===== src/rtl/alu_op_sequencer.sv =====
// Registered valid/ready front-end for a 4-bit two-select ALU: latches an op onto the ALU
// inputs, waits a settle time, captures the result into a one-deep response register.
module alu_op_sequencer #(
  parameter int unsigned WIDTH      = 4,
  parameter int unsigned SETTLE_CYC = 1
) (
  input  logic             clk,
  input  logic             rst_n,
  input  logic             req_valid,
  output logic             req_ready,
  input  logic [1:0]       req_sel,
  input  logic [WIDTH-1:0] req_a,
  input  logic [WIDTH-1:0] req_b,
  output logic             alu_s0,
  output logic             alu_s1,
  output logic [WIDTH-1:0] alu_a,
  output logic [WIDTH-1:0] alu_b,
  input  logic [WIDTH-1:0] alu_out,
  input  logic             alu_carry,
  output logic             rsp_valid,
  input  logic             rsp_ready,
  output logic [WIDTH-1:0] rsp_result,
  output logic             rsp_carry,
  output logic [1:0]       rsp_sel,
  output logic             busy,
  output logic [7:0]       op_count
);

  localparam int unsigned CNT_W      = 4;
  localparam int unsigned SETTLE_EFF = (SETTLE_CYC == 0) ? 1 :
                                       ((SETTLE_CYC > 15) ? 15 : SETTLE_CYC);

  typedef enum logic [1:0] {
    IDLE   = 2'd0,
    SETTLE = 2'd1,
    WAIT   = 2'd2
  } state_t;

  state_t             r_state;
  state_t             w_state_nxt;
  logic [CNT_W-1:0]   r_cnt;
  logic [CNT_W-1:0]   w_cnt_nxt;
  logic               r_req_ready;
  logic               w_req_ready_nxt;
  logic               r_busy;
  logic               w_busy_nxt;
  logic               r_rsp_valid;
  logic               w_rsp_valid_nxt;
  logic [1:0]         r_alu_sel;
  logic [WIDTH-1:0]   r_alu_a;
  logic [WIDTH-1:0]   r_alu_b;
  logic [WIDTH-1:0]   r_rsp_result;
  logic               r_rsp_carry;
  logic [1:0]         r_rsp_sel;
  logic [7:0]         r_op_count;

  logic w_accept;
  logic w_slot_free;
  logic w_settled;
  logic w_capture;

  assign w_accept    = (r_state == IDLE) && req_valid && r_req_ready;
  assign w_slot_free = !r_rsp_valid || rsp_ready;
  assign w_settled   = (r_state == SETTLE) && (r_cnt == CNT_W'(1));
  assign w_capture   = (w_settled || (r_state == WAIT)) && w_slot_free;

  // State register
  always_ff @(posedge clk or negedge rst_n) begin
    if (!rst_n) r_state <= IDLE;
    else        r_state <= w_state_nxt;
  end

  // Next-state logic
  always_comb begin
    w_state_nxt = r_state;
    case (r_state)
      IDLE:    if (w_accept)    w_state_nxt = SETTLE;
      SETTLE:  if (w_settled)   w_state_nxt = w_slot_free ? IDLE : WAIT;
      WAIT:    if (w_slot_free) w_state_nxt = IDLE;
      default:                  w_state_nxt = IDLE;
    endcase
  end

  // Next values for the registered control outputs and settle counter
  always_comb begin
    w_req_ready_nxt = (r_state == IDLE) ? !w_accept : w_capture;
    w_busy_nxt      = (w_state_nxt != IDLE);
    w_rsp_valid_nxt = w_capture || (r_rsp_valid && !rsp_ready);
    w_cnt_nxt       = r_cnt;
    if (w_accept)
      w_cnt_nxt = CNT_W'(SETTLE_EFF);
    else if ((r_state == SETTLE) && (r_cnt != '0))
      w_cnt_nxt = r_cnt - CNT_W'(1);
  end

  always_ff @(posedge clk or negedge rst_n) begin
    if (!rst_n) begin
      r_cnt        <= '0;
      r_req_ready  <= 1'b0;
      r_busy       <= 1'b0;
      r_rsp_valid  <= 1'b0;
      r_alu_sel    <= '0;
      r_alu_a      <= '0;
      r_alu_b      <= '0;
      r_rsp_result <= '0;
      r_rsp_carry  <= 1'b0;
      r_rsp_sel    <= '0;
      r_op_count   <= '0;
    end else begin
      r_cnt       <= w_cnt_nxt;
      r_req_ready <= w_req_ready_nxt;
      r_busy      <= w_busy_nxt;
      r_rsp_valid <= w_rsp_valid_nxt;
      if (w_accept) begin
        r_alu_sel <= req_sel;
        r_alu_a   <= req_a;
        r_alu_b   <= req_b;
      end
      if (w_capture) begin
        r_rsp_result <= alu_out;
        r_rsp_carry  <= alu_carry;
        r_rsp_sel    <= r_alu_sel;
        r_op_count   <= r_op_count + 8'd1;
      end
    end
  end

  assign req_ready  = r_req_ready;
  assign alu_s0     = r_alu_sel[0];
  assign alu_s1     = r_alu_sel[1];
  assign alu_a      = r_alu_a;
  assign alu_b      = r_alu_b;
  assign rsp_valid  = r_rsp_valid;
  assign rsp_result = r_rsp_result;
  assign rsp_carry  = r_rsp_carry;
  assign rsp_sel    = r_rsp_sel;
  assign busy       = r_busy;
  assign op_count   = r_op_count;

endmodule


===== config.mk =====
export PLATFORM = ihp-sg13g2
export DESIGN_NAME = alu_op_sequencer
export DESIGN_NICKNAME = d
export VERILOG_FILES = /design/src/rtl/alu_op_sequencer.sv
export SDC_FILE = /design/constraint.sdc
export NUM_CORES = 1
export LEC_CHECK = 0
export BUFFER_PORTS_ARGS = -buffer_cell sg13g2_buf_2
export CAP_MARGIN = 20
export CORE_AREA = 18 18 89 145
export CTS_BUF_LIST = sg13g2_buf_4
export CTS_CLUSTER_DIAMETER = 50
export CTS_CLUSTER_SIZE = 5
export DETAILED_ROUTE_END_ITERATION = 8
export DIE_AREA = 0 0 107 163
export MAX_ROUTING_LAYER = Metal4
export PLACE_DENSITY = 0.65
export SYNTH_ARGS = -nofsm -noshare
export SYNTH_HDL_FRONTEND = slang
export SYNTH_SLANG_ARGS = --single-unit

===== constraint.sdc =====
create_clock -name clk -period 1.9 [get_ports clk]
set_clock_uncertainty 0.2 [all_clocks]
set_input_delay 0.285 -clock clk [delete_from_list [all_inputs] [get_ports clk]]
set_output_delay 0.285 -clock clk [all_outputs]
set_load 0.01 [all_outputs]

* Word-level counts from Yosys, hierarchy flattened
Cells that the tools add are included.
Word-level totals: logic and storage cells 41, flip-flop bits (word level) 34
Cells by class: eq/ne operators 3, muxes and demuxes 8, reductions and logical operators 16, $add $sub $neg 2
Operator list (number):
- $add 8x1->8 const B | 1
- $mux 2 | 4
- $mux 4 | 2
- $logic_and 1x1->1 | 6
- $pmux 2 s3 | 1
- $eq 4x1->1 const B | 1
- $reduce_bool 2->1 | 2
- $reduce_bool 4->1 | 1
- $sub 4x1->4 const B | 1
- $logic_not 1->1 | 3
- $logic_or 1x1->1 | 3
- $eq 2x1->1 const B | 1
- $eq 2x2->1 const B | 1
- $logic_not 2->1 | 1
- $mux 1 | 1

* Longest topological paths before layout
Gate-level depths: netlist (run 1).
depth after elaboration 6, depth in mapped cells 6

* Worst setup path after synthesis (run 1)
Ideal clock, no wire load.
path type reg2reg, from register r_cnt[1], to register r_op_count[2], in the netlist op_count[2], period minus slack after synthesis 1.263 ns, path slack 0.637 ns, data required time 1.577 ns, path buffers 1, stages on the path, launching flop included 7, arrival 0.940 ns, cells stage by stage dfrbpq_1 nor3_2 and3_1 buf_8 a21o_2 nand4_1 xnor2_1
On the way: cells in the longest elaborated chain, start to end 4
Ends and longest elaborated chain:
- start, declared | RTL line 41 | logic [CNT_W-1:0] r_cnt;
- start signal, assigned | RTL line 110 | r_cnt <= w_cnt_nxt;
- $eq 4x1->1 | RTL line 64 | assign w_settled = (r_state == SETTLE) && (r_cnt == CNT_W'(1));
- $logic_and 1x1->1 | RTL line 64
- $logic_or 1x1->1 | RTL line 65 | assign w_capture = (w_settled || (r_state == WAIT)) && w_slot_free;
- $logic_and 1x1->1 | RTL line 65
- end signal, assigned | RTL line 123 | r_op_count <= r_op_count + 8'd1;
- end, declared | RTL line 55 | logic [7:0] r_op_count;
Every way passes these cells. A chain may end at the register's enable or synchronous reset.

* Worst setup path in the final report (run 1)
from register r_cnt[1], to register r_rsp_result[1], in the netlist rsp_result[1]
On the way: cells in the longest elaborated chain, start to end 4
Ends and longest elaborated chain:
- $eq 4x1->1 | RTL line 64
- $logic_and 1x1->1 | RTL line 64
- $logic_or 1x1->1 | RTL line 65
- $logic_and 1x1->1 | RTL line 65
- end signal, assigned | RTL line 120 | r_rsp_result <= alu_out;
- end, declared | RTL line 52 | logic [WIDTH-1:0] r_rsp_result;
Every way passes these cells.

==> results of run 1 <==
-- cells by family after synthesis --
logic type             after synthesis  share of synthesized area
multiplexers                        10                     0.0609
AO/OA/AOI/OAI                       33                      0.121
AND/OR/NAND/NOR                     54                      0.164
XOR/XNOR                             8                     0.0390
buffers and inverters               19                     0.0560
flip-flops                          34                      0.559
-- through the flow --
step                      power (mW)   util  instances  cell area (um^2)  hold WS, ps
after global routing            2.78  0.404        225              3550         27.6
after floorplan                 1.99      -        158              2980         81.1
after global placement          2.27  0.385        210              3390         73.4
after detailed placement        2.29  0.385        210              3390         74.2
final                           2.62  0.404        225              3550         54.1
after CTS                       2.65  0.404        225              3550         41.2
-- flip-flops by register name, indices dropped and copies added (netlist names) --
register and flops:
rsp_sel 2, rsp_carry 1, op_count 8, r_state 2, r_alu_sel 2, rsp_valid 1, alu_a 4, busy 1
req_ready 1, r_cnt 4, alu_b 4, rsp_result 4
-- per-layer routing --
metal | GRT usage | share of wire | vias to the layer above
Metal2 | 0.146 | 0.59 | 595
Metal3 | 0.0615 | 0.36 | 35
Metal4 | 0.00244 | 0.052 | 0
Metal5 | - | 0 | -
Metal1 | - | - | 714
-- final timing paths --
path / endpoint / depth (start not counted)
min: alu_a[2]$_DFFE_PN0P_ / 2
min in group asynchronous: op_count[2]$_DFFE_PN0P_ / 1
max reg2reg: rsp_result[1]$_DFFE_PN0P_ / 5
max in group asynchronous: req_ready$_DFF_PN0_ / 2
max: rsp_result[1]$_DFFE_PN0P_ / 5
min reg2reg: op_count[7]$_DFFE_PN0P_ / 1
-- power breakdown --
part	switching (mW)	internal, mW
combinational	0.392	0.384
sequential	0.140	1.35
clock	0.170	0.183
total	0.702	1.92
-- cell type report --
type,count,area (um^2)
repair buffers,60,519
inverters,11,59.9
flip-flops and latches,34,1670
clock inverters,6,32.7
multi-input cells,105,1150
clock buffers,9,131
fillers,575,5250
-- cell usage in the layout, fill, tap and decap left out, drive strengths merged, types with 2 or more instances in the layout --
| cell | synthesis | final |
|---|---|---|
| a21oi | 5 | 5 |
| a221oi | 8 | 8 |
| a22oi | 7 | 7 |
| buf | 8 | 69 |
| dfrbpq | 34 | 34 |
| inv | 11 | 17 |
| mux2 | 10 | 10 |
| nand2 | 5 | 5 |
| nand2b | 3 | 3 |
| nand3 | 2 | 2 |
| nand4 | 5 | 5 |
| nor2 | 21 | 21 |
| nor2b | 2 | 2 |
| nor3 | 5 | 5 |
| o21ai | 12 | 12 |
| or2 | 8 | 8 |
| xnor2 | 7 | 7 |
-- worst max-delay path, delay by kind of cell, from the launching register on --
family           cells  cell delay [ps]
AO/OA/AOI/OAI        2              140
AND/OR/NAND/NOR      3              720
flip-flops           1              220
==> impl_metrics.py, run 1 <==
metrics = {
    "sta": {
        "final-hold-violation-count": 0,
        "worst_slack_ps": 484,
        "report.final.slew_viol_count": 0,
        "rsz0062_at_grt": "false",
        "relSlewSlack": 0.857,
        "fin_crit_ps": 1420,
        "drv_fanout": 0,
        "setup_viol": 0,
        "fin_setup_tns_ps": 0,
        "fin_crit_sh": 0.745,
        "fmax_mhz": 706,
        "worst_slew_pin_slew_ps": 360,
    },
    "floorplan": {
        "num_rows": 33,
        "die_y_um": 163,
        "die-area_um2": 17400,
        "die_x_um": 107,
        "io_pins": 47,
        "start_util": 0.338,
        "coreArea_um2": 8800,
        "nWellTaps": 0,
    },
    "global_route": {
        "grtUsageTotal": 0.0693,
        "antenna_found_initial": 0,
        "first_global_vias": 1407,
        "grt_pass1_wl_mm": 9.26,
        "grt_max_degree": 9,
        "overflow": 0,
    },
    "worst_setup_path": {
        "arrival_ps": 1300,
        "critPathRequiredTime_ps": 1790,
        "path_class": "flip-flop to flip-flop",
        "r2r_setup_slack_ps": 480,
        "crit_chain": "nor3_2 -> nand4_1 -> or2_1 -> o21ai_1 -> a221oi_1",
        "cp_max_fo": 7,
        "slowest_delay_ps": 360,
        "start_kind": "flip-flop",
        "crit_path_end_kind": "flip-flop",
        "cpMaxStageDelayCell": "nand4_1",
        "r2r-start": "r_cnt[1]$_DFFE_PN0P_",
        "crit_start": "r_cnt[1]$_DFFE_PN0P_",
    },
    "yosys": {
        "synth_seq_cells": 34,
        "synth_cells": 158,
        "synth.distinct_cells": 25,
        "ys_seq_area_frac": 0.559,
        "postSynthAreaPerCell_um2": 18.9,
        "synth.most_common_cell": "dfrbpq_1",
        "synth_area_leader_cell": "dfrbpq_1",
        "synth_nets": 177,
        "synthFlopType": "dfrbpq_1",
        "synth.cell_area_um2": 2980,
        "synth_commonest_cells": "dfrbpq_1, nor2_1, o21ai_1, inv_1, mux2_1",
        "synth.area.top_cells": "dfrbpq_1, mux2_1, nor2_1, a221oi_1, o21ai_1",
        "synth_top_area_share": 0.559,
        "yosys_warnings": 1,
    },
    "routing": {
        "firstDrtPassIters": 4,
        "drt-metal2-wl_mm": 3.42,
        "dr_wl_metal3_mm": 2.08,
        "wl_metal4_um": 299,
        "ant_nets": 0,
        "via_count": 1344,
        "drc_errors": 0,
        "vias_per_cell": 5.97,
        "drt_iter0_markers": 110,
        "wl_mm": 5.80,
        "wire_per_inst_um": 25.8,
    },
    "clocking": {
        "cts_buffers": 9,
        "cts-hold-fix-buffers": 0,
        "cts_setup_buffers": 0,
        "cts_resized": 0,
        "htree_levels": 3,
        "cts_tree": "done",
        "clockBufferDepth": 2,
        "clock_latency_ps": 220,
        "cts_root_buf": "buf_4",
        "cts.sinks": 34,
        "clk_pin_slew_ps": 40,
    },
    "pwr": {
        "powerDensity_nw_per_um2": 737,
        "leakage_nw": 340,
        "peakVddDrop_mv": 4.68,
    },
    "placed_design": {
        "hpwl_mm": 4.55,
        "place_ws_ps": 472,
        "portBuffers": 46,
        "gp_congestion": 0.596,
    },
    "cells_and_area": {
        "finalNetCount": 240,
        "num_antenna_cells": 0,
        "layout-drive-gt1-share": 0.267,
        "area_growth_syn_to_layout_pct": 19.3,
    },
    "worst_hold_path": {
        "worstHoldStart": "req_a[2]",
        "hold_class": "primary input to flip-flop",
    },
    "flow_run": {
        "max_cap_violations": 0,
    },
    "outcome": {
        "status": "complete, no violations",
    },
}
Note: power is estimated with default switching activity, not from simulation.
==> run 2: changes to the inputs <==
Settings changed: PLACE_DENSITY 0.65 to 0.67.
Clock period 1.9 ns to 1.2 ns, I/O delays scaled along.
==> run 2 against run 1 <==
- hold slack got worse by 42 ps
- critical path depth stayed put
- register-to-register slack got worse by 460 ps
- combinational power is 74% higher
- count of clock-buffer cells in the layout is the same
- global-route usage increased by 0.40 points
- sequential power rose by 58%
- cell count is 13% higher
- die area is the same
- sequential share of layout area decreased by 4.1 points
- core utilization up 4.0 points
- total power up 64%
==> impl_metrics.py, run 2 (synthesis results as in run 1) <==
metrics = {
    "floorplan": {
        "die_y_um": 163,
        "io_pins": 47,
        "die-area_um2": 17400,
        "num_rows": 33,
        "nWellTaps": 0,
        "die_x_um": 107,
        "start_util": 0.338,
        "coreArea_um2": 8800,
    },
    "sta": {
        "worst_slack_ps": 22.1,
        "hold_ws_ps": 12.5,
        "relSlewSlack": 0.917,
        "drv_fanout": 0,
        "fin_crit_ps": 1180,
        "rsz0062_at_grt": "true",
        "worst_slew_pin_slew_ps": 208,
        "report.final.slew_viol_count": 0,
        "setup_viol": 0,
        "fin_crit_sh": 0.982,
        "final-hold-violation-count": 0,
        "fmax_mhz": 849,
    },
    "clocking": {
        "cts_buffers": 9,
        "cts.sinks": 34,
        "cts_root_buf": "buf_4",
        "clock_latency_ps": 230,
        "cts_tree": "done",
        "htree_levels": 3,
        "clk_pin_slew_ps": 40,
        "clockBufferDepth": 2,
    },
    "global_route": {
        "overflow": 0,
        "grt_pass1_wl_mm": 9.63,
        "grt_max_degree": 9,
        "antenna_found_initial": 0,
        "grtUsageTotal": 0.0733,
        "first_global_vias": 1449,
    },
    "cells_and_area": {
        "layout-drive-gt1-share": 0.291,
        "area_growth_syn_to_layout_pct": 31.1,
        "multi_input_area_um2": 1160,
        "num_antenna_cells": 0,
        "largest_reg_flops": 8,
        "fillers": 557,
        "finalNetCount": 268,
        "final_cell_mix": "buf_2, dfrbpq_1, buf_1, nor2_1, inv_1",
        "register_area_um2": 1670,
        "final_cell_area_um2": 3910,
        "final_common_cell": "buf_2",
    },
    "worst_setup_path": {
        "critPathRequiredTime_ps": 1080,
        "r2r-start": "r_cnt[1]$_DFFE_PN0P_",
        "cpMaxStageDelayCell": "dfrbpq_2",
        "slowest_delay_ps": 200,
        "cp_num_cells": 5,
        "arrival_ps": 1060,
        "r2r_cells": 5,
        "crit_path_end_kind": "flip-flop",
        "critPathTopFamily": "simple AND/OR/NAND/NOR gates",
        "cp_max_fo": 7,
        "crit_end": "rsp_carry$_DFFE_PN0P_",
        "r2r-end": "rsp_carry$_DFFE_PN0P_",
        "r2r_setup_slack_ps": 20,
        "path_class": "flip-flop to flip-flop",
        "critPathBufInv": 1,
        "start_kind": "flip-flop",
        "crit_chain": "nor3_2 -> and3_1 -> buf_2 -> o21ai_1 -> a221oi_1",
        "crit_start": "r_cnt[1]$_DFFE_PN0P_",
    },
    "placed_design": {
        "hpwl_mm": 4.84,
        "place_area_um2": 3510,
        "place_ws_ps": -36.8,
        "portBuffers": 46,
        "gp_congestion": 0.590,
    },
    "routing": {
        "drt-metal2-wl_mm": 3.90,
        "wl_metal4_um": 283,
        "vias_per_cell": 5.70,
        "ant_nets": 0,
        "drt_iter0_markers": 80,
        "wl_mm": 6.32,
        "dr_wl_metal3_mm": 2.14,
        "firstDrtPassIters": 6,
        "drc_errors": 0,
        "wire_per_inst_um": 24.9,
        "via_count": 1449,
    },
    "pwr": {
        "total_power_mw": 4.28,
        "peakVddDrop_mv": 6.92,
        "powerDensity_nw_per_um2": 1100,
        "leakage_nw": 323,
    },
    "outcome": {
        "status": "complete, no violations",
    },
    "flow_run": {
        "max_cap_violations": 0,
    },
    "worst_hold_path": {
        "hold_class": "primary input to flip-flop",
    },
}
run 2: cell types whose count changed in the layout (fill, tap and decap cells not counted), moves of 2 or more:
cell | before | now
dlygate4sd3_1 | 0 | 11
buf_1 | 14 | 23
dfrbpq_2 | 0 | 2
buf_4 | 9 | 11
buf_2 | 46 | 52
nand2_2 | 0 | 2
nand2_1 | 5 | 3
dfrbpq_1 | 34 | 32
run 2: cell type report:
class                   instances  area share
clock buffers                   9      0.0334
clock inverters                 7     0.00975
inverters                      11      0.0153
multi-input cells             105       0.297
flip-flops and latches         34       0.427
repair buffers                 88       0.217
run 2: power by group:
group          switching (mW)  internal (mW)
sequential              0.219           2.14
combinational           0.659          0.691
clock                   0.286          0.292
run 2: worst register-to-register path, stage delays in order (launching register included):
cell	delay (ps)
dfrbpq_2	200
nor3_2	120
and3_1	160
buf_2	130
o21ai_1	80
a221oi_1	140
run 2: timing repair:
item | CTS | global route
gates resized for setup | 0 | 6
pin swaps | 2 | 8
setup buffers | 0 | 3
endpoints found under the setup margin | 1 | 23
hold buffers | 10 | 1
hold endpoints to repair | 10 | 4
gates cloned | 0 | 0
run 2: metrics by stage:
step / instances / utilization / TNS, ps
finish: 254 / 0.444 / 0
global route: 254 / 0.444 / -563
CTS: 250 / 0.437 / 0
detailed placement: 224 / 0.399 / -68.4
global placement: 224 / 0.399 / -13.2
floorplan: 158 / - / -27.0
run 2: worst min-delay path by stage:
stage	cells past startpoint	slack, ps	to	from
global route	3	10	busy$_DFF_PN0_	req_valid
CTS	1	4	op_count[2]$_DFFE_PN0P_	rst_n
finish	3	10	busy$_DFF_PN0_	req_valid
global placement	1	70	op_count[7]$_DFFE_PN0P_	op_count[7]$_DFFE_PN0P_
detailed placement	1	70	op_count[7]$_DFFE_PN0P_	op_count[7]$_DFFE_PN0P_
floorplan	0	80	alu_a[0]$_DFFE_PN0P_	rst_n
run 2: per-layer routing:
layer,up-vias,global-route usage,share of wire
Metal5,-,-,0
Metal4,0,0.000814,0.045
Metal3,38,0.0633,0.34
Metal2,636,0.159,0.62
Metal1,775,-,-
==> run 3: changes to the inputs <==
--- a/config.mk
+++ b/config.mk
@@ -6,4 +6,5 @@
 export NUM_CORES = 1
 export LEC_CHECK = 0
+export ABC_CLOCK_PERIOD_IN_PS = 1200
 export BUFFER_PORTS_ARGS = -buffer_cell sg13g2_buf_2
 export CAP_MARGIN = 20
==> constraint.sdc (replaced) <==
create_clock -name clk -period 1.2 [get_ports clk]
set_clock_uncertainty 0.2 [all_clocks]
set_input_delay 0.18 -clock clk [delete_from_list [all_inputs] [get_ports clk]]
set_output_delay 0.18 -clock clk [all_outputs]
set_load 0.05 [all_outputs]
==> run 3 against run 2 <==
- the flow now finishes with violations (setup timing)
- cell count up 2.8%
- first-iteration DRC count up 46%
- flip-flop and latch count unchanged
- maximum frequency down 2.0%
- core utilization up 0.54 points
- largest cell class unchanged
==> impl_metrics.py, run 3 (synthesis results as in run 1) <==
metrics = {
    "worst_setup_path": {
        "r2r_setup_slack_ps": -2,
        "crit_chain": "nor3_2 -> and3_2 -> a21o_2 -> nand4_1 -> xnor2_1",
        "cp_max_fo": 6,
        "crit_path_end_kind": "flip-flop",
        "start_kind": "flip-flop",
        "r2r-end": "op_count[5]$_DFFE_PN0P_",
        "slowest_delay_ps": 190,
        "cpMaxStageDelayCell": "dfrbpq_2",
        "critPathRequiredTime_ps": 1110,
        "path_class": "flip-flop to flip-flop",
        "arrival_ps": 1110,
        "r2r-start": "r_cnt[1]$_DFFE_PN0P_",
        "r2r_cells": 5,
    },
    "global_route": {
        "antenna_found_initial": 0,
        "grt_max_degree": 9,
        "first_global_vias": 1500,
        "overflow": 0,
        "grt_pass1_wl_mm": 9.53,
        "grtUsageTotal": 0.0724,
    },
    "sta": {
        "worst_slew_pin_slew_ps": 217,
        "fmax_mhz": 832,
        "final-hold-violation-count": 0,
        "rsz0062_at_grt": "true",
        "setup_viol": 1,
        "fin_crit_sh": 1.00,
        "relSlewSlack": 0.914,
        "hold_ws_ps": 12.9,
        "worst_slack_ps": -1.67,
        "fin_crit_ps": 1200,
        "report.final.slew_viol_count": 0,
        "drv_fanout": 0,
        "fin_setup_tns_ps": -1.67,
    },
    "cells_and_area": {
        "final_cells": 261,
        "largest_reg_flops": 8,
        "layout-drive-gt1-share": 0.295,
        "final_cell_area_um2": 3950,
        "final_common_cell": "buf_2",
        "utilization": 0.449,
        "area_growth_syn_to_layout_pct": 32.7,
        "finalNetCount": 275,
        "num_antenna_cells": 0,
        "final_cell_mix": "buf_2, buf_1, dfrbpq_1, nor2_1, inv_1",
    },
    "outcome": {
        "violations": "setup timing",
        "status": "finished, violations left",
    },
    "floorplan": {
        "num_rows": 33,
        "io_pins": 47,
        "die_x_um": 107,
        "die-area_um2": 17400,
        "start_util": 0.338,
        "coreArea_um2": 8800,
        "nWellTaps": 0,
        "die_y_um": 163,
    },
    "placed_design": {
        "hpwl_mm": 4.64,
        "portBuffers": 46,
        "dpl.cell_count": 225,
        "place_area_um2": 3520,
        "place_ws_ps": -53.7,
        "gp_congestion": 0.612,
    },
    "pwr": {
        "total_power_mw": 4.92,
        "leakage_nw": 324,
        "powerDensity_nw_per_um2": 1240,
        "peakVddDrop_mv": 5.78,
    },
    "flow_run": {
        "max_cap_violations": 0,
    },
    "routing": {
        "firstDrtPassIters": 4,
        "drc_errors": 0,
        "vias_per_cell": 5.56,
        "drt_iter0_markers": 117,
        "ant_nets": 0,
        "wl_mm": 6.18,
        "wire_per_inst_um": 23.7,
        "via_count": 1450,
    },
    "clocking": {
        "clk_pin_slew_ps": 40,
        "cts_root_buf": "buf_4",
        "cts_buffers": 9,
        "clock_latency_ps": 230,
        "cts.sinks": 34,
        "htree_levels": 3,
        "clockBufferDepth": 2,
        "cts_tree": "done",
    },
    "worst_hold_path": {
        "hold_class": "primary input to asynchronous set/reset pin",
    },
}
## run 3: worst max-delay path, delay by kind of cell, from the launching register on
kind / cells / cell delay [ps]
AOI/OAI and AO/OA: 1 / 150
xor gates and xnor gates: 1 / 110
DFF: 1 / 190
and+or+nand+nor: 3 / 440
## run 3: where the power goes
group,internal [mW],total (mW),switching (mW)
sequential,2.16,2.38,0.221
combinational,0.737,1.97,1.23
clock,0.292,0.569,0.277
total,3.18,4.92,1.73
## run 3: worst max-delay path by stage
stage                               from                      end  slack [ps]  cells past startpoint
finish              r_cnt[1]$_DFFE_PN0P_  op_count[5]$_DFFE_PN0P_          -2                      5
CTS                 r_cnt[3]$_DFFE_PN0P_  op_count[2]$_DFFE_PN0P_          10                      5
global route        r_state[1]$_DFF_PN0_     r_cnt[1]$_DFFE_PN0P_         -50                      7
floorplan           r_cnt[2]$_DFFE_PN0P_  op_count[5]$_DFFE_PN0P_         -30                      6
global placement               rsp_ready  op_count[7]$_DFFE_PN0P_         -30                      6
detailed placement             rsp_ready  op_count[7]$_DFFE_PN0P_         -50                      6
## run 3: repair_timing
action	in CTS	in global routing
pin swaps	1	9
endpoints found under the setup margin	1	15
hold endpoints to repair	11	0
resized for setup	0	5
hold buffers	11	0
setup buffers	0	9
## run 3: area by class of cell
| class | instances | area [um^2] |
|---|---|---|
| clock buffer | 9 | 131 |
| clock inverter | 7 | 38.1 |
| fill | 546 | 4850 |
| inverter | 11 | 59.9 |
| multi-input combinational | 105 | 1160 |
| sequential | 34 | 1680 |
| timing repair buffer | 95 | 889 |
## run 3: metal layers
| layer | up-vias | wire [um] | track usage |
|---|---|---|---|
| Metal1 | 783 | - | - |
| Metal2 | 645 | 3940 | 0.152 |
| Metal3 | 22 | 2160 | 0.0658 |
| Metal4 | 0 | 80 | 0.000814 |
| Metal5 | - | 0 | - |
